This design was run with a modified .lib file in place of the original IHP SG13G2 PDK's. Gate delays, capacitances and power were changed (see the excerpt below), so these are not the results of the original IHP SG13G2. The PDK's .lef, .gds and wire RC files are unchanged.

===== src/rtl/oam_scan.sv =====
// Mode-2 OAM search: walks every OAM entry at two cycles per entry and keeps up to
// MAX_SPRITES entries whose vertical span covers the latched scanline, in OAM order.
module oam_scan #(
   parameter int unsigned NUM_ENTRIES = 40,
   parameter int unsigned MAX_SPRITES = 10
) (
   input  logic       clk,
   input  logic       reset,
   input  logic       lcd_en,
   input  logic       start,
   input  logic [7:0] ly,
   input  logic       obj_tall,
   output logic [7:0] oam_addr,
   input  logic [7:0] oam_rdata,
   output logic       busy,
   output logic       done,
   output logic [3:0] sprite_count,
   input  logic [3:0] slot_sel,
   output logic [5:0] slot_oam_idx,
   output logic [7:0] slot_x,
   output logic [3:0] slot_row
);

   typedef enum logic [1:0] {
      StIdle,
      StReadY,
      StReadX,
      StDone
   } state_e;

   state_e     state_q, state_d;
   logic [5:0] idx_q, idx_d;
   logic [7:0] ly_q, ly_d;
   logic       tall_q, tall_d;
   logic [7:0] y_q, y_d;
   logic [3:0] count_q, count_d;
   logic       wr_en;

   logic [5:0] slot_idx_q [MAX_SPRITES];
   logic [7:0] slot_x_q   [MAX_SPRITES];
   logic [3:0] slot_row_q [MAX_SPRITES];

   logic [8:0] line_pos;
   logic [8:0] y_top;
   logic [8:0] y_end;
   logic       hit;
   logic [3:0] row;

   // Nine-bit compare so that Y+H and LY+16 never wrap.
   assign line_pos = {1'b0, ly_q} + 9'd16;
   assign y_top    = {1'b0, y_q};
   assign y_end    = y_top + (tall_q ? 9'd16 : 9'd8);
   assign hit      = (line_pos >= y_top) && (line_pos < y_end);
   // The +16 vanishes modulo 16, so only the low nibbles matter for the row.
   assign row      = ly_q[3:0] - y_q[3:0];

   always_comb begin
      state_d = state_q;
      idx_d   = idx_q;
      ly_d    = ly_q;
      tall_d  = tall_q;
      y_d     = y_q;
      count_d = count_q;
      wr_en   = 1'b0;
      unique case (state_q)
         StIdle: begin
            if (start) begin
               ly_d    = ly;
               tall_d  = obj_tall;
               count_d = 4'd0;
               idx_d   = 6'd0;
               state_d = StReadY;
            end
         end
         StReadY: begin
            y_d     = oam_rdata;
            state_d = StReadX;
         end
         StReadX: begin
            if (hit && (count_q < 4'(MAX_SPRITES))) begin
               wr_en   = 1'b1;
               count_d = count_q + 4'd1;
            end
            if (idx_q == 6'(NUM_ENTRIES - 1)) begin
               state_d = StDone;
            end else begin
               idx_d   = idx_q + 6'd1;
               state_d = StReadY;
            end
         end
         StDone: begin
            state_d = StIdle;
         end
         default: begin
            state_d = StIdle;
         end
      endcase
      if (!lcd_en) begin
         state_d = StIdle;
         count_d = 4'd0;
         wr_en   = 1'b0;
      end
   end

   always_ff @(posedge clk or posedge reset) begin
      if (reset) begin
         state_q <= StIdle;
         idx_q   <= 6'd0;
         ly_q    <= 8'd0;
         tall_q  <= 1'b0;
         y_q     <= 8'd0;
         count_q <= 4'd0;
      end else begin
         state_q <= state_d;
         idx_q   <= idx_d;
         ly_q    <= ly_d;
         tall_q  <= tall_d;
         y_q     <= y_d;
         count_q <= count_d;
      end
   end

   always_ff @(posedge clk or posedge reset) begin
      if (reset) begin
         for (int i = 0; i < int'(MAX_SPRITES); i++) begin
            slot_idx_q[i] <= 6'd0;
            slot_x_q[i]   <= 8'd0;
            slot_row_q[i] <= 4'd0;
         end
      end else if (wr_en) begin
         slot_idx_q[count_q] <= idx_q;
         slot_x_q[count_q]   <= oam_rdata;
         slot_row_q[count_q] <= row;
      end
   end

   always_comb begin
      oam_addr = 8'd0;
      unique case (state_q)
         StReadY: oam_addr = {idx_q, 2'b00};
         StReadX: oam_addr = {idx_q, 2'b01};
         default: oam_addr = 8'd0;
      endcase
   end

   assign busy         = (state_q == StReadY) || (state_q == StReadX);
   assign done         = (state_q == StDone);
   assign sprite_count = count_q;

   always_comb begin
      slot_oam_idx = 6'd0;
      slot_x       = 8'd0;
      slot_row     = 4'd0;
      if (slot_sel < 4'(MAX_SPRITES)) begin
         slot_oam_idx = slot_idx_q[slot_sel];
         slot_x       = slot_x_q[slot_sel];
         slot_row     = slot_row_q[slot_sel];
      end
   end

endmodule


===== config.mk =====
export PLATFORM = ihp-sg13g2
export DESIGN_NAME = oam_scan
export DESIGN_NICKNAME = d
export VERILOG_FILES = /design/src/rtl/oam_scan.sv
export SDC_FILE = /design/constraint.sdc
export NUM_CORES = 1
export LEC_CHECK = 0
export BUFFER_PORTS_ARGS = -buffer_cell sg13g2_buf_4
export CELL_PAD_IN_SITES_DETAIL_PLACEMENT = 1
export CELL_PAD_IN_SITES_GLOBAL_PLACEMENT = 1
export CORE_MARGIN = 20
export CORE_UTILIZATION = 35
export CTS_CLUSTER_DIAMETER = 100
export CTS_CLUSTER_SIZE = 6
export DETAILED_ROUTE_END_ITERATION = 8
export LIB_FILES = /design/modified/sg13g2_stdcell_typ_1p20V_25C.lib
export PLACE_DENSITY_LB_ADDON = 0.1
export SKIP_LAST_GASP = 1
export SLEW_MARGIN = 0
export SYNTH_ARGS = -nofsm -noshare
export SYNTH_HDL_FRONTEND = slang
export SYNTH_SLANG_ARGS = --single-unit

===== constraint.sdc =====
create_clock -name clk -period 11.31 [get_ports clk]
set_input_delay 2.262 -clock clk [delete_from_list [all_inputs] [get_ports clk]]
set_output_delay 2.262 -clock clk [all_outputs]
set_load 0.02 [all_outputs]

===== ihp-sg13g2_excerpts/config.mk =====
# Some lines of ihp-sg13g2/config.mk
# The design's config.mk overrides what is set with ?=.
export DONT_USE_CELLS += \
sg13g2_lgcp_1 \
sg13g2_sighold \
sg13g2_slgcp_1 \
sg13g2_dfrbp_2
export MIN_ROUTING_LAYER    ?= Metal2
export MAX_ROUTING_LAYER    ?= Metal5

===== ihp-sg13g2_excerpts/tech.lef =====
# Some lines of ihp-sg13g2/lef/sg13g2_tech.lef
LAYER Metal2
  TYPE ROUTING ;
  DIRECTION VERTICAL ;
  PITCH 0.48 ;
  WIDTH 0.20 ;
END Metal2
LAYER Metal3
  TYPE ROUTING ;
  DIRECTION HORIZONTAL ;
  PITCH 0.42 ;
  WIDTH 0.20 ;
END Metal3
LAYER Metal4
  TYPE ROUTING ;
  DIRECTION VERTICAL ;
  PITCH 0.48 ;
  WIDTH 0.20 ;
END Metal4
LAYER Metal5
  TYPE ROUTING ;
  DIRECTION HORIZONTAL ;
  PITCH 0.42 ;
  WIDTH 0.20 ;
END Metal5
# Some lines of ihp-sg13g2/lef/sg13g2_stdcell.lef
SITE CoreSite
  CLASS CORE ;
  SIZE 0.48 BY 3.78 ;
END CoreSite

===== ihp-sg13g2_excerpts/setRC.tcl =====
# Some lines of ihp-sg13g2/setRC.tcl
# Resistance in kohm and capacitance in pF, per um of wire. Final timing uses extracted values instead.
set_layer_rc -layer Metal2 -resistance 2.53519E-03 -capacitance 1.69121E-04
set_layer_rc -layer Metal3 -resistance 1.54329E-03 -capacitance 1.82832E-04
set_layer_rc -layer Metal4 -resistance 6.31424E-04 -capacitance 1.66454E-04
set_layer_rc -layer Metal5 -resistance 6.84051E-04 -capacitance 8.57431E-05
set_wire_rc -signal -resistance 2.07259E-03 -capacitance 1.73072E-04
set_wire_rc -clock -resistance 2.48603E-03 -capacitance 1.44812E-04

===== ihp-sg13g2_excerpts/modified/cells.lib =====
/* Modified .lib (not the original IHP SG13G2 values) */
/* An excerpt, not the whole library; the values are the modified ones that the flow read. It holds,
   for a selection of cell families, the type with the most total area after synthesis of run 1.
   Some cells of the worst setup path after synthesis of run 1 are included. Some of that path's
   arcs have their delay table, with only the index points near the path's slews and loads. Of an
   arc's conditions, only those that set its delay on the path are kept. Further tables are
   examples, with their first few index points only. Other cells, attributes and tables are omitted.
   */
/* /design/modified/sg13g2_stdcell_typ_1p20V_25C.lib (modified) */
library (sg13g2_stdcell_typ_1p20V_25C) {
  delay_model : table_lookup;
  capacitive_load_unit (1,pf);
  leakage_power_unit : "1pW";
  time_unit : "1ns";
  voltage_unit : "1V";
  nom_voltage : 1.2;
  power_lut_template (POWER_7x7ds1) {
    variable_1 : input_transition_time;
    variable_2 : total_output_net_capacitance;
  }
  lu_table_template (TIMING_DELAY_7x7ds1) {
    variable_1 : input_net_transition;
    variable_2 : total_output_net_capacitance;
  }
  power_lut_template (passive_POWER_7x1ds1) {
    variable_1 : input_transition_time;
  }
  cell (sg13g2_a21oi_1) {
    area : 9.072;
    cell_leakage_power : 90.4368;
    pin (Y) {
      direction : "output";
      function : "!((A1*A2)+B1)";
      timing () {
        related_pin : "B1";
        timing_sense : negative_unate;
        timing_type : combinational;
        when : "(A1 * !A2)";
        cell_fall (TIMING_DELAY_7x7ds1) {
          index_1 ("0.0186, 0.0966");
          index_2 ("0.001, 0.0234");
          values ( \
            "0.0198124, 0.0661743", \
            "0.0392032, 0.107265" \
          );
        }
      }
    }
    pin (A1) {
      direction : "input";
      capacitance : 0.0030742;
    }
    pin (A2) {
      direction : "input";
      capacitance : 0.00311048;
    }
    pin (B1) {
      direction : "input";
      capacitance : 0.00293586;
    }
  }
  cell (sg13g2_and3_1) {
    area : 12.7008;
    cell_leakage_power : 123.196;
    pin (X) {
      direction : "output";
      function : "(A*B*C)";
      timing () {
        related_pin : "A";
        timing_sense : positive_unate;
        timing_type : combinational;
        cell_rise (TIMING_DELAY_7x7ds1) {
          index_1 ("0.0186, 0.0966");
          index_2 ("0.001, 0.0234");
          values ( \
            "0.0916984, 0.168818", \
            "0.124134, 0.201774" \
          );
        }
      }
    }
    pin (A) {
      direction : "input";
      capacitance : 0.00296679;
    }
    pin (B) {
      direction : "input";
      capacitance : 0.00294186;
    }
    pin (C) {
      direction : "input";
      capacitance : 0.0029513;
    }
  }
  cell (sg13g2_buf_1) {
    area : 7.2576;
    pin (X) {
      direction : "output";
      function : "A";
      timing () {
        related_pin : "A";
        timing_sense : positive_unate;
        timing_type : combinational;
        cell_rise (TIMING_DELAY_7x7ds1) {
          index_1 ("0.174, 0.3294");
          index_2 ("0.108, 0.18, 0.3");
          values ( \
            "0.520259, 0.776841, 1.20354", \
            "0.560421, 0.816755, 1.24385" \
          );
        }
      }
    }
    pin (A) {
      direction : "input";
      capacitance : 0.00239919;
    }
  }
  cell (sg13g2_buf_16) {
    area : 45.36;
    cell_leakage_power : 554.156;
    pin (X) {
      direction : "output";
      function : "A";
      internal_power () {
        related_pin : "A";
        rise_power (POWER_7x7ds1) {
          index_1 ("0.0186, 0.0966, 0.174");
          index_2 ("0.001, 0.3744");
          values ( \
            "0.0483434, 0.0537981", \
            "0.0475832, 0.0513693", \
            "0.0483575, 0.0505395" \
          );
        }
      }
    }
    pin (A) {
      direction : "input";
      capacitance : 0.0180729;
    }
  }
  cell (sg13g2_buf_2) {
    area : 9.072;
    pin (X) {
      direction : "output";
      function : "A";
      timing () {
        related_pin : "A";
        timing_sense : positive_unate;
        timing_type : combinational;
        cell_rise (TIMING_DELAY_7x7ds1) {
          index_1 ("0.0186, 0.0966");
          index_2 ("0.0468, 0.078, 0.1296");
          values ( \
            "0.161539, 0.217558, 0.309655", \
            "0.210845, 0.266803, 0.358836" \
          );
        }
      }
    }
    pin (A) {
      direction : "input";
      capacitance : 0.00277642;
    }
  }
  cell (sg13g2_dfrbpq_1) {
    area : 48.9888;
    cell_leakage_power : 326.73;
    pin (Q) {
      direction : "output";
      function : "IQ";
      timing () {
        related_pin : "CLK";
        timing_sense : non_unate;
        timing_type : rising_edge;
        cell_rise (TIMING_DELAY_7x7ds1) {
          index_1 ("0.0186, 0.0966");
          index_2 ("0.001, 0.0234");
          values ( \
            "0.143807, 0.203832", \
            "0.178372, 0.238926" \
          );
        }
      }
    }
    pin (CLK) {
      direction : "input";
      capacitance : 0.00409913;
      internal_power () {
        rise_power (passive_POWER_7x1ds1) {
          index_1 ("0.0186, 0.0966, 0.174");
          values ( \
            "0.00961072, 0.00927463, 0.0092976" \
          );
        }
      }
    }
    pin (D) {
      direction : "input";
      capacitance : 0.00210104;
    }
    pin (RESET_B) {
      direction : "input";
      capacitance : 0.00752826;
    }
    ff (IQ,IQN) {
      clear : "RESET_B'";
      clocked_on : "CLK";
      next_state : "D";
    }
  }
  cell (sg13g2_inv_1) {
    area : 5.4432;
    cell_leakage_power : 47.2524;
    pin (Y) {
      direction : "output";
      function : "!(A)";
      timing () {
        related_pin : "A";
        timing_sense : negative_unate;
        timing_type : combinational;
        cell_rise (TIMING_DELAY_7x7ds1) {
          index_1 ("0.0186, 0.0966");
          index_2 ("0.001, 0.0234, 0.039");
          values ( \
            "0.0277623, 0.114611, 0.172985", \
            "0.0537751, 0.171962, 0.232662" \
          );
        }
      }
    }
    pin (A) {
      direction : "input";
      capacitance : 0.00301082;
    }
  }
  cell (sg13g2_mux2_1) {
    area : 18.144;
    cell_leakage_power : 115.779;
    pin (X) {
      direction : "output";
      function : "(!S*A0)+(S*A1)";
      internal_power () {
        related_pin : "S";
        rise_power (POWER_7x7ds1) {
          index_1 ("0.0186, 0.0966, 0.174");
          index_2 ("0.001, 0.0234");
          values ( \
            "0.00481069, 0.00501241", \
            "0.00476228, 0.00495377", \
            "0.00474574, 0.00489971" \
          );
        }
      }
    }
    pin (A0) {
      direction : "input";
      capacitance : 0.00367033;
    }
    pin (A1) {
      direction : "input";
      capacitance : 0.00380769;
    }
    pin (S) {
      direction : "input";
      capacitance : 0.00666641;
    }
  }
  cell (sg13g2_mux4_1) {
    area : 38.1024;
    pin (X) {
      direction : "output";
      function : "(A0*(!S0*!S1))+(A1*(S0*!S1))+(A2*(!S0*S1))+(A3*(S0*S1))";
      timing () {
        related_pin : "S0";
        timing_sense : positive_unate;
        timing_type : combinational;
        when : "(!A2 * A3 * S1)";
        cell_rise (TIMING_DELAY_7x7ds1) {
          index_1 ("0.6408, 1.263, 2.5074");
          index_2 ("0.001, 0.0234, 0.039");
          values ( \
            "0.326675, 0.431292, 0.483265", \
            "0.421418, 0.54489, 0.599116", \
            "0.54359, 0.696592, 0.758854" \
          );
        }
      }
    }
    pin (A0) {
      direction : "input";
      capacitance : 0.00367277;
    }
    pin (A1) {
      direction : "input";
      capacitance : 0.00364286;
    }
    pin (A2) {
      direction : "input";
      capacitance : 0.00367099;
    }
    pin (A3) {
      direction : "input";
      capacitance : 0.00375251;
    }
    pin (S0) {
      direction : "input";
      capacitance : 0.0108884;
    }
    pin (S1) {
      direction : "input";
      capacitance : 0.00662383;
    }
  }
  cell (sg13g2_nand2_1) {
    area : 7.2576;
    cell_leakage_power : 60.9342;
    pin (Y) {
      direction : "output";
      function : "!(A*B)";
      timing () {
        related_pin : "A";
        timing_sense : negative_unate;
        timing_type : combinational;
        cell_rise (TIMING_DELAY_7x7ds1) {
          index_1 ("0.0186, 0.0966");
          index_2 ("0.001, 0.0234, 0.039");
          values ( \
            "0.0220365, 0.0842545, 0.126193", \
            "0.0423944, 0.125628, 0.169062" \
          );
        }
      }
    }
    pin (A) {
      direction : "input";
      capacitance : 0.00383829;
    }
    pin (B) {
      direction : "input";
      capacitance : 0.0039609;
    }
  }
  cell (sg13g2_nor2b_1) {
    area : 9.072;
    cell_leakage_power : 70.3393;
    pin (Y) {
      direction : "output";
      function : "!(A+!B_N)";
      timing () {
        related_pin : "B_N";
        timing_sense : positive_unate;
        timing_type : combinational;
        cell_rise (TIMING_DELAY_7x7ds1) {
          index_1 ("0.0186, 0.0966, 0.174");
          index_2 ("0.001, 0.0234");
          values ( \
            "0.0589503, 0.166623", \
            "0.0864518, 0.194328", \
            "0.104131, 0.212155" \
          );
        }
      }
    }
    pin (A) {
      direction : "input";
      capacitance : 0.00292348;
    }
    pin (B_N) {
      direction : "input";
      capacitance : 0.00226593;
    }
  }
  cell (sg13g2_o21ai_1) {
    area : 9.072;
    cell_leakage_power : 49.3896;
    pin (Y) {
      direction : "output";
      function : "!((A1+A2)*B1)";
      timing () {
        related_pin : "A2";
        timing_sense : negative_unate;
        timing_type : combinational;
        cell_rise (TIMING_DELAY_7x7ds1) {
          index_1 ("0.0186, 0.0966");
          index_2 ("0.001, 0.0234");
          values ( \
            "0.0567293, 0.209873", \
            "0.0852605, 0.244432" \
          );
        }
      }
    }
    pin (A1) {
      direction : "input";
      capacitance : 0.00350641;
    }
    pin (A2) {
      direction : "input";
      capacitance : 0.00347422;
    }
    pin (B1) {
      direction : "input";
      capacitance : 0.00333802;
    }
  }
  cell (sg13g2_or2_1) {
    area : 9.072;
    cell_leakage_power : 86.1713;
    pin (X) {
      direction : "output";
      function : "(A+B)";
      timing () {
        related_pin : "A";
        timing_sense : positive_unate;
        timing_type : combinational;
        cell_rise (TIMING_DELAY_7x7ds1) {
          index_1 ("0.0186, 0.0966");
          index_2 ("0.001, 0.0234");
          values ( \
            "0.0501664, 0.108883", \
            "0.0832421, 0.142425" \
          );
        }
      }
    }
    pin (A) {
      direction : "input";
      capacitance : 0.00345625;
    }
    pin (B) {
      direction : "input";
      capacitance : 0.00321597;
    }
  }
  cell (sg13g2_tielo) {
    area : 7.2576;
    cell_leakage_power : 37.0227;
    pin (L_LO) {
      direction : "output";
      function : "0";
    }
  }
  cell (sg13g2_xnor2_1) {
    area : 14.5152;
    cell_leakage_power : 109.07;
    pin (Y) {
      direction : "output";
      function : "!(A^B)";
      timing () {
        related_pin : "A";
        timing_sense : non_unate;
        timing_type : combinational;
        cell_rise (TIMING_DELAY_7x7ds1) {
          index_1 ("0.0186, 0.0966");
          index_2 ("0.001, 0.0234, 0.039");
          values ( \
            "0.0761545, 0.260981, 0.386886", \
            "0.114713, 0.306016, 0.432431" \
          );
        }
      }
    }
    pin (A) {
      direction : "input";
      capacitance : 0.00826403;
    }
    pin (B) {
      direction : "input";
      capacitance : 0.00747982;
    }
  }
}

# results with the modified .lib
After elaboration in Yosys (flattened, before gate mapping)
Cells that the tools add are included.
W data, S select, Z words.
{"block": "totals", "regBits": 209, "wordCells": 105, "out_inout_bits": 32}
{"block": "classes", "reduce_logical": 9, "bitwise_logic": 2, "add_sub_neg": 5, "magnitude_cmp": 7, "eq_ne": 9, "n_mux": 37}
{"operator": "$bwmux W80", "n": 1}
{"operator": "$bwmux W60", "n": 1}
{"operator": "$bwmux W40", "n": 1}
{"operator": "$mux W6", "n": 6}
{"operator": "$bmux W8 S4", "n": 1}
{"operator": "$demux W8 S4", "n": 1}
{"operator": "$mux W8", "n": 4}
{"operator": "$mux W4", "n": 7}
{"operator": "$bmux W6 S4", "n": 1}
{"operator": "$demux W6 S4", "n": 1}
{"operator": "$bmux W4 S4", "n": 1}
{"operator": "$demux W4 S4", "n": 1}
{"operator": "$pmux W8 S2", "n": 1}
{"operator": "$pmux W6 S2", "n": 1}
{"operator": "$ge A5 B5 Y1 const B", "n": 2}
{"operator": "$not A4 Y5", "n": 2}
{"operator": "$add A8 B5 Y9", "n": 1}
{"operator": "$add A8 B5 Y9 const B", "n": 1}
{"operator": "$ge A9 B8 Y1", "n": 1}
{"operator": "$lt A9 B9 Y1", "n": 1}
{"operator": "$lt A4 B4 Y1 const B", "n": 2}
{"operator": "$pmux W2 S4", "n": 1}
{"operator": "$pmux W4 S2", "n": 1}
{"operator": "$add A6 B1 Y6 const B", "n": 1}
{"operator": "18 further kinds", "n": 28}

Longest topological paths before layout
Gate-level depths: netlist of run 1.
{"block": "depth", "depth_word": 8, "mapped_depth": 14}

Worst setup path before layout of run 1
Ideal clock, no wire load.
{"block": "synth_timing", "path_type": "input port to output port", "from": "in slot_sel[2]", "to": "out slot_x[5]", "arrival_time_ps": 3759, "required_time_ps": 9048, "path_stages": 6, "path_slack_ps": 5289, "path_cell_list": "buf_2 buf_1 mux4_1 nor2b_1 a21oi_1 o21ai_1"}
{"block": "synth_via", "elab_chain_len": 5}
{"element": "start: declaration", "line": "18", "text": "input logic [3:0] slot_sel,"}
{"element": "$not A4 Y5 (not written as such)", "line": "156", "text": "slot_x = slot_x_q[slot_sel];"}
{"element": "$bmux W8 S4", "line": "156"}
{"element": "$mux W8 (not written as such) (2 in series)", "line": "156"}
{"element": "$mux W8 (*)", "line": "154", "text": "if (slot_sel < 4'(MAX_SPRITES)) begin"}
{"element": "end: declaration", "line": "20", "text": "output logic [7:0] slot_x,"}
Mark *: on every way between the ends. The rest lies on a longest branch, timed or not. The select of a mux whose other input is x is not followed.

Worst setup path after layout of run 1
{"block": "layout_timing", "from": "in slot_sel[0]", "to": "out slot_x[3]"}
Same word-level chain as after synthesis.

The excerpt's cells in the synthesized netlist of run 1
{"cell": "dfrbpq_1", "n": 209, "area_um2": 10238.7}
{"cell": "mux2_1", "n": 198, "area_um2": 3592.5}
{"cell": "mux4_1", "n": 36, "area_um2": 1371.7}
{"cell": "buf_16", "n": 13, "area_um2": 589.7}
{"cell": "o21ai_1", "n": 53, "area_um2": 480.8}
{"cell": "buf_1", "n": 43, "area_um2": 312.1}
{"cell": "a21oi_1", "n": 29, "area_um2": 263.1}
{"cell": "nand2_1", "n": 33, "area_um2": 239.5}
{"cell": "nor2b_1", "n": 22, "area_um2": 199.6}
{"cell": "and3_1", "n": 8, "area_um2": 101.6}
{"cell": "inv_1", "n": 15, "area_um2": 81.6}
{"cell": "xnor2_1", "n": 5, "area_um2": 72.6}
{"cell": "or2_1", "n": 7, "area_um2": 63.5}
{"cell": "buf_2", "n": 4, "area_um2": 36.3}
{"cell": "tielo", "n": 1, "area_um2": 7.3}
{"cell": "types not in the excerpt (20)", "n": 141, "area_um2": 1917.7}
{"cell": "total", "n": 817, "area_um2": 19568.2}

Cell delays on the worst setup path before layout of run 1
Ideal clock, no wire load.
{"block": "synth_path_start", "path_type": "input port to output port", "port_arrival_ns": 2.2620}
{"cell": "buf_2", "pins": "A->X", "edges": "rise->rise", "input_slew_ns": 0.0000, "load_pF": 0.0882, "arc_delay_ns": 0.2240}
{"cell": "buf_1", "pins": "A->X", "edges": "rise->rise", "input_slew_ns": 0.2401, "load_pF": 0.1298, "arc_delay_ns": 0.6149}
{"cell": "mux4_1", "pins": "S0->X", "edges": "rise->rise", "input_slew_ns": 0.6826, "load_pF": 0.0023, "arc_delay_ns": 0.3392}
{"cell": "nor2b_1", "pins": "B_N->Y", "edges": "rise->rise", "input_slew_ns": 0.0547, "load_pF": 0.0030, "arc_delay_ns": 0.0813}
{"cell": "a21oi_1", "pins": "B1->Y", "edges": "rise->fall", "input_slew_ns": 0.0518, "load_pF": 0.0033, "arc_delay_ns": 0.0337}
{"cell": "o21ai_1", "pins": "A2->Y", "edges": "fall->rise", "input_slew_ns": 0.0587, "load_pF": 0.0200, "arc_delay_ns": 0.2039}
{"block": "synth_path_end", "arrival_time_ns": 3.7590, "required_time_ns": 9.0480, "path_slack_ns": 5.2890}

# results with the modified .lib
==> flow_metrics.tcl, run 1 <==
set metrics [dict create \
    core_region_area_mm2 0.0545 \
    slowest_delay_ns 0.50 \
    ys_types 35 \
    synth.area.mux_share 0.268 \
    num_antenna_cells 0 \
    start_util 0.359 \
    critPathMostFrequentCell "buf_1" \
    fmax_ghz 0.148 \
    final_util 0.399 \
    nNetsFinal 969 \
    grt_pass1_wl_um 60000 \
    postCtsHoldBufs 0 \
    gp_congestion 0.488 \
    synth_compound_area_frac 0.0460 \
    setup_slack_ns 4.56 \
    yosysTopAreaCellShare 0.523 \
    slew_headroom 0.673 \
    synth_cells 817 \
    cp-start-kind "input pin" \
    insertion_delay_ns 0.42 \
    drv_fanout 0 \
    finalSetupTns_ns 0 \
    mostFrequentLayoutCell "dfrbpq_1" \
    powerDensity_mw_per_mm2 81.3 \
    critPathKind "in2out" \
    post_drt_wl_per_cell_um 41.5 \
    maxSlewViolCount 0 \
    synth_area_mm2 0.0196 \
    layout.cells.non_filler 948 \
    rsz0062_at_grt "no" \
    syn2layout_area_growth_pct 10.9 \
    p_leak_nw 1330 \
    worst_slew_pin_slew_ns 0.819 \
    ys_seq_area_frac 0.523 \
    remaining_drc_errors 0 \
    mostFrequentLayoutCells "dfrbpq_1 (209), mux2_1 (198), buf_1 (110), buf_4 (56), o21ai_1 (53)" \
    avgSynthCellArea_um2 24.0 \
    hp-class "reg2reg" \
    io_buffer_count 55 \
    required_ns 9.05 \
    h-tree-depth 3 \
    synth_fp_nets 842 \
    synth-simple-area-share 0.0729 \
    nFillCells 3437 \
    peakVddDrop_uv 1120 \
    synth_comb_area_leader "multiplexers" \
    metal3WireLength_um 18700 \
    setup_viol 0 \
    dp_hpwl_um 29300 \
    via_per_inst 7.01 \
    ys_seq_elements 209 \
    cts_resized 0 \
    crit_slowest_cell "buf_1" \
    metal4_wirelength_um 128 \
    crit_chain "buf_4 -> buf_1 -> buf_1 -> buf_1 -> mux4_1 -> nor2b_1 -> a21oi_1 -> o21ai_1 -> buf_4" \
    rows 61 \
    synth.area.top_cells "dfrbpq_1 (52%), mux2_1 (18%), mux4_1 (7.0%)" \
    finalWirelength_um 39300 \
    num_io_pins 57 \
    drt.antenna.violating_nets 0 \
    cp_max_fo 8 \
    placed_cell_area_mm2 0.0197 \
    grt_util_all_layers 0.0684 \
    clk_pin_slew_ns 0.03 \
    grt_max_degree 9 \
    num_tap_cells 0 \
    die_area_mm2 0.0764 \
    post-cts-setup-buffer-count 0 \
    synth_xor_xnor_area_share 0.00668 \
    wl_metal2_um 20500 \
    antenna_found_initial 0 \
    hold_viol_final 0 \
    cts-root-buf "buf_8" \
    dp_slack_ns 4.49 \
    vias 6643 \
    grt_pass1_vias 7640 \
    fp.dieW_um 276 \
    cts_sinks 209 \
    drive_gt1_frac 0.145 \
    layout_min_cycle_time_ns 6.75 \
    cts-buffers-inserted 44 \
    fp.dieH_um 276 \
    overflow 0 \
    fin_area_mm2 0.0217 \
    drt-pass1-iter-count 4 \
    clk_path_buf_depth 3 \
    cts_tree "done" \
    cap_violations 0 \
    yosysTopAreaCell "dfrbpq_1" \
    min_period_over_period 0.597 \
    arrival_ns 4.49 \
    drtIter0Drc 209 \
    dp.cells 898 \
    synth_warnings 1 \
    skew_ns 0.0165 \
    status "finished, final reports clean" \
    critPathCaptureType "output pin" \
]
cell type report:
cell class	count	area, µm²	area share
Sequential cell	209	10200	0.472
Tie cell	1	7.26	0.000334
Timing Repair Buffer	165	1600	0.0736
Clock buffer	50	2040	0.0941
Inverter	20	118	0.00543
Multi-Input combinational cell	503	7700	0.355
critical path, delay by kind of cell:
family / cells / cell delay, ns
buf+inv: 5 / 1.65
compound gates: 2 / 0.18
mux: 1 / 0.30
simple gates: 1 / 0.09
metrics by stage:
step,hold slack (ns),power [mW]
global route,0.333,1.82
floorplan,0.303,1.08
finish,0.320,1.76
global placement,0.312,1.09
CTS,0.325,1.78
detailed placement,0.314,1.10
metal layers:
metal | vias to the layer above | track usage | part of all wire
Metal1 | 3382 | - | -
Metal2 | 3235 | 0.160 | 0.52
Metal3 | 24 | 0.118 | 0.48
Metal4 | 2 | 0 | 0.0033
Metal5 | - | 0 | 0.00018
power by group:
part / internal [mW] / switching (mW)
Clock: 0.377 / 0.296
Sequential: 0.915 / 0.0221
Combinational: 0.0488 / 0.104
cell families after synthesis:
kind of cell,Yosys count
buffers and inverters,104
muxes,248
and+or+nand+nor,152
AOI/OAI and AO/OA,94
xor gates and xnor gates,9
other,1
DFF,209
synthesized netlist by cell type:
| library cell | number |
|---|---|
| dfrbpq_1 | 209 |
| mux2_1 | 198 |
| o21ai_1 | 53 |
| buf_1 | 43 |
| mux4_1 | 36 |
| nand2_1 | 33 |
| a21oi_1 | 29 |
| buf_8 | 24 |
| nor2b_1 | 22 |
| nor2_1 | 21 |
| inv_1 | 15 |
| nand2b_1 | 15 |
| mux2_2 | 14 |
| buf_16 | 13 |
| nand3_1 | 12 |
| and2_1 | 8 |
| and3_1 | 8 |
| or2_1 | 7 |
| a221oi_1 | 6 |
| nor3_1 | 6 |
| inv_2 | 5 |
| nor4_2 | 5 |
| xnor2_1 | 5 |
| a22oi_1 | 4 |
| buf_2 | 4 |
| xor2_1 | 4 |
| and4_2 | 3 |
| nand4_1 | 3 |
| nor4_1 | 3 |
| a21o_1 | 2 |
| nor2_2 | 2 |
| or3_2 | 2 |
| nand2_2 | 1 |
| or3_1 | 1 |
| tielo | 1 |
flip-flops by register name, summed over array words and instances, names as in the netlist:
| signal | count |
|---|---|
| ly_q | 8 |
| idx_q | 6 |
| slot_row_q | 40 |
| y_q | 8 |
| slot_idx_q | 60 |
| tall_q | 1 |
| sprite_count | 4 |
| slot_x_q | 80 |
| state_q | 2 |
final timing paths:
path | start | to | slack, ns | cells past startpoint
setup / recovery | slot_sel[0] | slot_x[3] | 4.56 | 9
hold / removal | slot_idx_q[46] | slot_idx_q[46] | 0.32 | 1
setup reg to reg | state_q[1] | slot_x_q[0] | 7.97 | 12
hold reg to reg | slot_idx_q[46] | slot_idx_q[46] | 0.32 | 1
max in group asynchronous | reset | slot_idx_q[6] | 7.23 | 6
min in group asynchronous | reset | idx_q[0] | 2.34 | 2
(Power assumes the default switching activity.)
==> run 2, diff against run 1 <==
- ABC_AREA: default -> 1
- clock period: 11.31 -> 6.7 ns (I/O delays scaled with it)
# results with the modified .lib
==> flow_metrics.tcl, run 2 <==
set metrics [dict create \
    cpLargestDelayFamily "buffers and inverters" \
    mostFrequentLayoutCells "nor2_1 (255), dfrbpq_1 (209), inv_1 (200), buf_1 (195), nor2b_1 (163)" \
    overflow 0 \
    gp_congestion 0.499 \
    antenna_found_initial 0 \
    multi_input_area_mm2 0.00894 \
    avgSynthCellArea_um2 14.4 \
    skew_ns 0.0129 \
    drt.antenna.violating_nets 0 \
    min_to "slot_x_q[28]" \
    rsz0062_at_grt "no" \
    fp.dieH_um 291 \
    slowest_delay_ns 0.30 \
    num_tap_cells 0 \
    worst-path-buf-inv 7 \
    synth_warnings 1 \
    synth_cells 1532 \
    hold_viol_final 0 \
    metal3WireLength_um 25900 \
    critPathKind "in2out" \
    grt_pass1_vias 11500 \
    powerDensity_mw_per_mm2 125 \
    clk_path_buf_depth 3 \
    hp-class "reg2reg" \
    vias 10600 \
    setup_viol 0 \
    cap_violations 0 \
    arrival_ns 3.46 \
    postCtsHoldBufs 0 \
    post-synth-top-count-cell "nor2_1" \
    yosysTopAreaCell "dfrbpq_1" \
    ys_seq_area_frac 0.463 \
    die_area_mm2 0.0849 \
    grt_max_degree 9 \
    dp_hpwl_um 44600 \
    ff2ff_setup_slack_ns 4.05 \
    grt_pass1_wl_um 85700 \
    ys.flop_type "dfrbpq_1" \
    h-tree-depth 3 \
    mostFrequentLayoutCell "nor2_1" \
    slew_headroom 0.775 \
    syn2layout_area_growth_pct 11.1 \
    largest_reg_flops 80 \
    required_ns 5.36 \
    worst_slew_pin_slew_ns 0.565 \
    start_util 0.359 \
    largest_register "slot_x_q" \
    layout_min_cycle_time_ns 4.80 \
    final_util 0.399 \
    ys_types 30 \
    p_leak_nw 1450 \
    metal4_wirelength_um 1350 \
    via_per_inst 6.22 \
    reg2reg_to "slot_x_q[8]" \
    drive_gt1_frac 0.0947 \
    cts-buffers-inserted 44 \
    finalSetupTns_ns 0 \
    fmax_ghz 0.208 \
    remaining_drc_errors 0 \
    rows 65 \
    synth_area_mm2 0.0221 \
    r2r_start "y_q[4]" \
    crit_slowest_cell "buf_1" \
    core_region_area_mm2 0.0617 \
    crit_chain "buf_4 -> buf_1 -> buf_1 -> buf_1 -> buf_1 -> buf_1 -> nand2_1 -> o21ai_1 -> a21oi_1 -> a21o_1 -> o21ai_1 -> buf_4" \
    wl_metal2_um 29400 \
    seq_area_mm2 0.0102 \
    insertion_delay_ns 0.42 \
    status "finished, final reports clean" \
    drt-pass1-iter-count 4 \
    cp_max_fo 8 \
    io_buffer_count 55 \
    cts_tree "done" \
    nFillCells 4385 \
    hp-start "slot_x_q[28]" \
    min_period_over_period 0.716 \
    synth.area.top_cells "dfrbpq_1 (46%), nor2_1 (8.4%), nor4_1 (7.1%)" \
    post_drt_wl_per_cell_um 33.3 \
    ys_seq_elements 209 \
    finalWirelength_um 56700 \
    yosys-top-cells-count "nor2_1 (255), dfrbpq_1 (209), inv_1 (201)" \
    peakVddDrop_uv 1470 \
    cp-start-kind "input pin" \
    fp.dieW_um 291 \
    nNetsFinal 1722 \
    min_path_cells 2 \
    cts_sinks 209 \
    critPathMostFrequentCell "buf_1" \
    top_regs "slot_x_q: 80 flops, slot_idx_q: 60 flops, slot_row_q: 40 flops" \
    grt_util_all_layers 0.0883 \
    num_antenna_cells 0 \
    clk_pin_slew_ns 0.03 \
    drv_fanout 0 \
    critPathCaptureType "output pin" \
    synth_fp_nets 1557 \
    maxSlewViolCount 0 \
    drtIter0Drc 526 \
    post-cts-setup-buffer-count 0 \
    num_io_pins 57 \
    reg2reg_depth 18 \
    cts-root-buf "buf_8" \
    yosysTopAreaCellShare 0.463 \
    cts_resized 0 \
]
[run 2: changes by cell type after synthesis, sizes merged, moves of 80 or more]
cell and change:
nor2 +238, nand2 +80, inv +188, mux2 -205
nor2b +146, nor4 +145
[run 2: how the worst max path moves through the flow]
stage | cells after the start | to | start | slack, ns
global route | 12 | slot_x[1] | slot_sel[2] | 1.69
detailed placement | 12 | slot_x[1] | slot_sel[2] | 1.90
global placement | 12 | slot_row[1] | slot_sel[2] | 1.95
finish | 12 | slot_row[1] | slot_sel[2] | 1.90
CTS | 12 | slot_x[1] | slot_sel[2] | 1.90
floorplan | 1 | idx_q[0] | reset | 1.68
[run 2: logic make-up (layout without fill, tap and decap cells)]
group | Yosys count | count (layout) | synth area share
other | 1 | 1 | 0.000328
AO/OA/AOI/OAI | 230 | 230 | 0.0982
buffers and inverters | 339 | 508 | 0.133
AND/OR/NAND/NOR | 739 | 739 | 0.295
multiplexers | 7 | 7 | 0.00574
XOR/XNOR | 7 | 7 | 0.00459
flip-flops | 209 | 209 | 0.463
[run 2: layout make-up]
class | count | area share
clock buffers | 50 | 0.0830
multi-input cells | 983 | 0.364
repair buffers | 250 | 0.0900
tie cells | 1 | 0.000295
flip-flops and latches | 209 | 0.416
inverters | 208 | 0.0468
[run 2: through the flow]
stage	setup slack (ns)	std cells	instance area, µm²	power (mW)	hold WS [ns]
floorplan	1.68	1532	22100	1.82	0.253
global placement	1.95	1651	22500	1.94	0.269
detailed placement	1.90	1651	22500	1.95	0.268
CTS	1.90	1701	24600	3.10	0.281
global route	1.69	1701	24600	3.20	0.294
finish	1.90	1701	24600	3.08	0.281
[run 2: metal layers]
metal | track usage | share of wire
Metal5 | 0 | 0
Metal4 | 0.000152 | 0.024
Metal3 | 0.145 | 0.46
Metal2 | 0.215 | 0.52
[run 2: worst register-to-register path, stage delays in order, from the launching register on]
cell and delay, ns:
dfrbpq_1 0.22, inv_2 0.09, nor3_2 0.13, nand2_1 0.10, nor2_2 0.07, nor2_1 0.04, nor2_1 0.05, a21oi_1 0.04
nor2b_2 0.08, nor2b_2 0.08, inv_4 0.06, nand3_1 0.09, buf_1 0.29, buf_1 0.32, buf_1 0.30, buf_1 0.24
buf_1 0.22, nor4_1 0.07, nor2_1 0.06
[run 2: power by group]
group | total [mW] | switching [mW] | internal, mW
logic | 0.405 | 0.288 | 0.117
clock network | 1.15 | 0.513 | 0.636
registers | 1.52 | 0.0380 | 1.48
total | 3.08 | 0.839 | 2.24
==> run 3, diff against run 2 <==
- clock period: 6.7 -> 4.6 ns (I/O delays scaled with it)
# results with the modified .lib
==> flow_metrics.tcl, run 3 (synthesized netlist as in run 2, its figures left out) <==
set metrics [dict create \
    worst_slew_pin_slew_ns 0.623 \
    postCtsHoldBufs 0 \
    powerDensity_mw_per_mm2 182 \
    drt-pass1-iter-count 4 \
    post_drt_wl_per_cell_um 33.1 \
    rows 65 \
    critPathMostFrequentCell "buf_1" \
    cp_max_fo 8 \
    worst-path-buf-inv 6 \
    syn2layout_area_growth_pct 11.4 \
    setup_slack_ns 1.01 \
    rsz0062_at_grt "no" \
    gp_congestion 0.500 \
    crit_slowest_cell "buf_1" \
    slew_headroom 0.751 \
    clk_path_buf_depth 3 \
    crit_chain "buf_4 -> buf_1 -> inv_1 -> buf_1 -> buf_1 -> o21ai_1 -> a21oi_1 -> a21oi_1 -> a21o_1 -> o21ai_1 -> buf_4" \
    antenna_found_initial 0 \
    clk_pin_slew_ns 0.03 \
    grt_util_all_layers 0.0879 \
    p_leak_nw 1450 \
    status "finished, final reports clean" \
    fin_area_mm2 0.0246 \
    io_buffer_count 55 \
    cp-start-kind "input pin" \
    overflow 0 \
    insertion_delay_ns 0.43 \
    h-tree-depth 3 \
    cts_sinks 209 \
    required_ns 3.68 \
    cts_resized 0 \
    vias 10600 \
    grt_pass1_wl_um 85600 \
    setup_viol 0 \
    slowest_delay_ns 0.29 \
    maxSlewViolCount 0 \
    finalSetupTns_ns 0 \
    critPathKind "in2out" \
    cts_tree "done" \
    largest_register "slot_x_q" \
    drv_fanout 0 \
    num_io_pins 57 \
    skew_ns 0.0143 \
    finalWirelength_um 56400 \
    arrival_ns 2.67 \
    layout_min_cycle_time_ns 3.59 \
    grt_max_degree 9 \
    drive_gt1_frac 0.0961 \
    nNetsFinal 1728 \
    drt.antenna.violating_nets 0 \
    dp_slack_ns 1.03 \
    start_util 0.359 \
    num_tap_cells 0 \
    dp_hpwl_um 44100 \
    hp-class "reg2reg" \
    mostFrequentLayoutCells "nor2_1 (255), dfrbpq_1 (209), inv_1 (200), buf_1 (198), nor2b_1 (163)" \
    post-cts-setup-buffer-count 0 \
    via_per_inst 6.22 \
    largest_reg_flops 80 \
    cts-buffers-inserted 44 \
    fmax_ghz 0.279 \
    drtIter0Drc 458 \
    die_area_mm2 0.0849 \
    dp.cells 1657 \
    top_regs "slot_x_q: 80 flops, slot_idx_q: 60 flops, slot_row_q: 40 flops" \
    fp.dieH_um 291 \
    layout.cells.non_filler 1707 \
    mostFrequentLayoutCell "nor2_1" \
    fp.dieW_um 291 \
    cap_violations 0 \
    min_period_over_period 0.780 \
    critPathCaptureType "output pin" \
    remaining_drc_errors 0 \
    total_power_mw 4.50 \
    cpLargestDelayFamily "buffers and inverters" \
    grt_pass1_vias 11600 \
    hold_viol_final 0 \
    cts-root-buf "buf_8" \
    core_region_area_mm2 0.0617 \
    num_antenna_cells 0 \
    nFillCells 4387 \
    peakVddDrop_uv 2890 \
    placed_cell_area_mm2 0.0226 \
]
## run 3: changes by cell type in the layout (fill, tap and decap cells not counted)
cell / change
buf_1: +3
buf_2: +3
inv_2: -1
inv_4: +1
## run 3: cell type report
type                    count  area [µm²]  share of cell area
clock buffers              50        2040              0.0828
multi-input cells         983        8940               0.363
repair buffers            256        2260              0.0918
inverters                 208        1150              0.0468
tie cells                   1        7.26            0.000295
flip-flops and latches    209       10200               0.415
## run 3: path summary, 6_finish.rpt
path                                    to  slack (ns)  cells after the start           start
setup reg to reg               slot_x_q[0]        2.02                     18          y_q[3]
hold / removal              slot_idx_q[17]        0.28                      2  slot_idx_q[17]
max in group asynchronous     slot_x_q[48]        2.51                      6           reset
min in group asynchronous   slot_idx_q[54]        1.06                      3           reset
setup / recovery           slot_oam_idx[1]        1.01                     11     slot_sel[2]
hold reg to reg             slot_idx_q[17]        0.28                      2  slot_idx_q[17]
## run 3: where the power goes
group          total [mW]  internal, mW  switching, mW
clock network        1.68         0.926          0.756
registers            2.22          2.16         0.0550
logic               0.596         0.172          0.424
## run 3: per-stage QoR
| stage | util | hold WS [ns] |
|---|---|---|
| 4_1_cts | 0.400 | 0.282 |
| 5_1_grt | 0.400 | 0.294 |
| 2_1_floorplan | - | 0.253 |
| 6_report | 0.400 | 0.281 |
| 3_5_place_dp | 0.366 | 0.272 |
| 3_3_place_gp | 0.366 | 0.268 |
## run 3: metal layers
metal | up-vias | routed length [µm] | global-route usage
Metal1 | 5464 | - | -
Metal2 | 5040 | 29000 | 0.209
Metal3 | 110 | 26300 | 0.148
Metal4 | 2 | 1180 | 0.000607
Metal5 | - | 9 | 0
## run 3: tightest hold or removal path, stage by stage, from the launching register on
cell      delay, ns
dfrbpq_1       0.17
nor2_1         0.06
a21oi_1        0.03
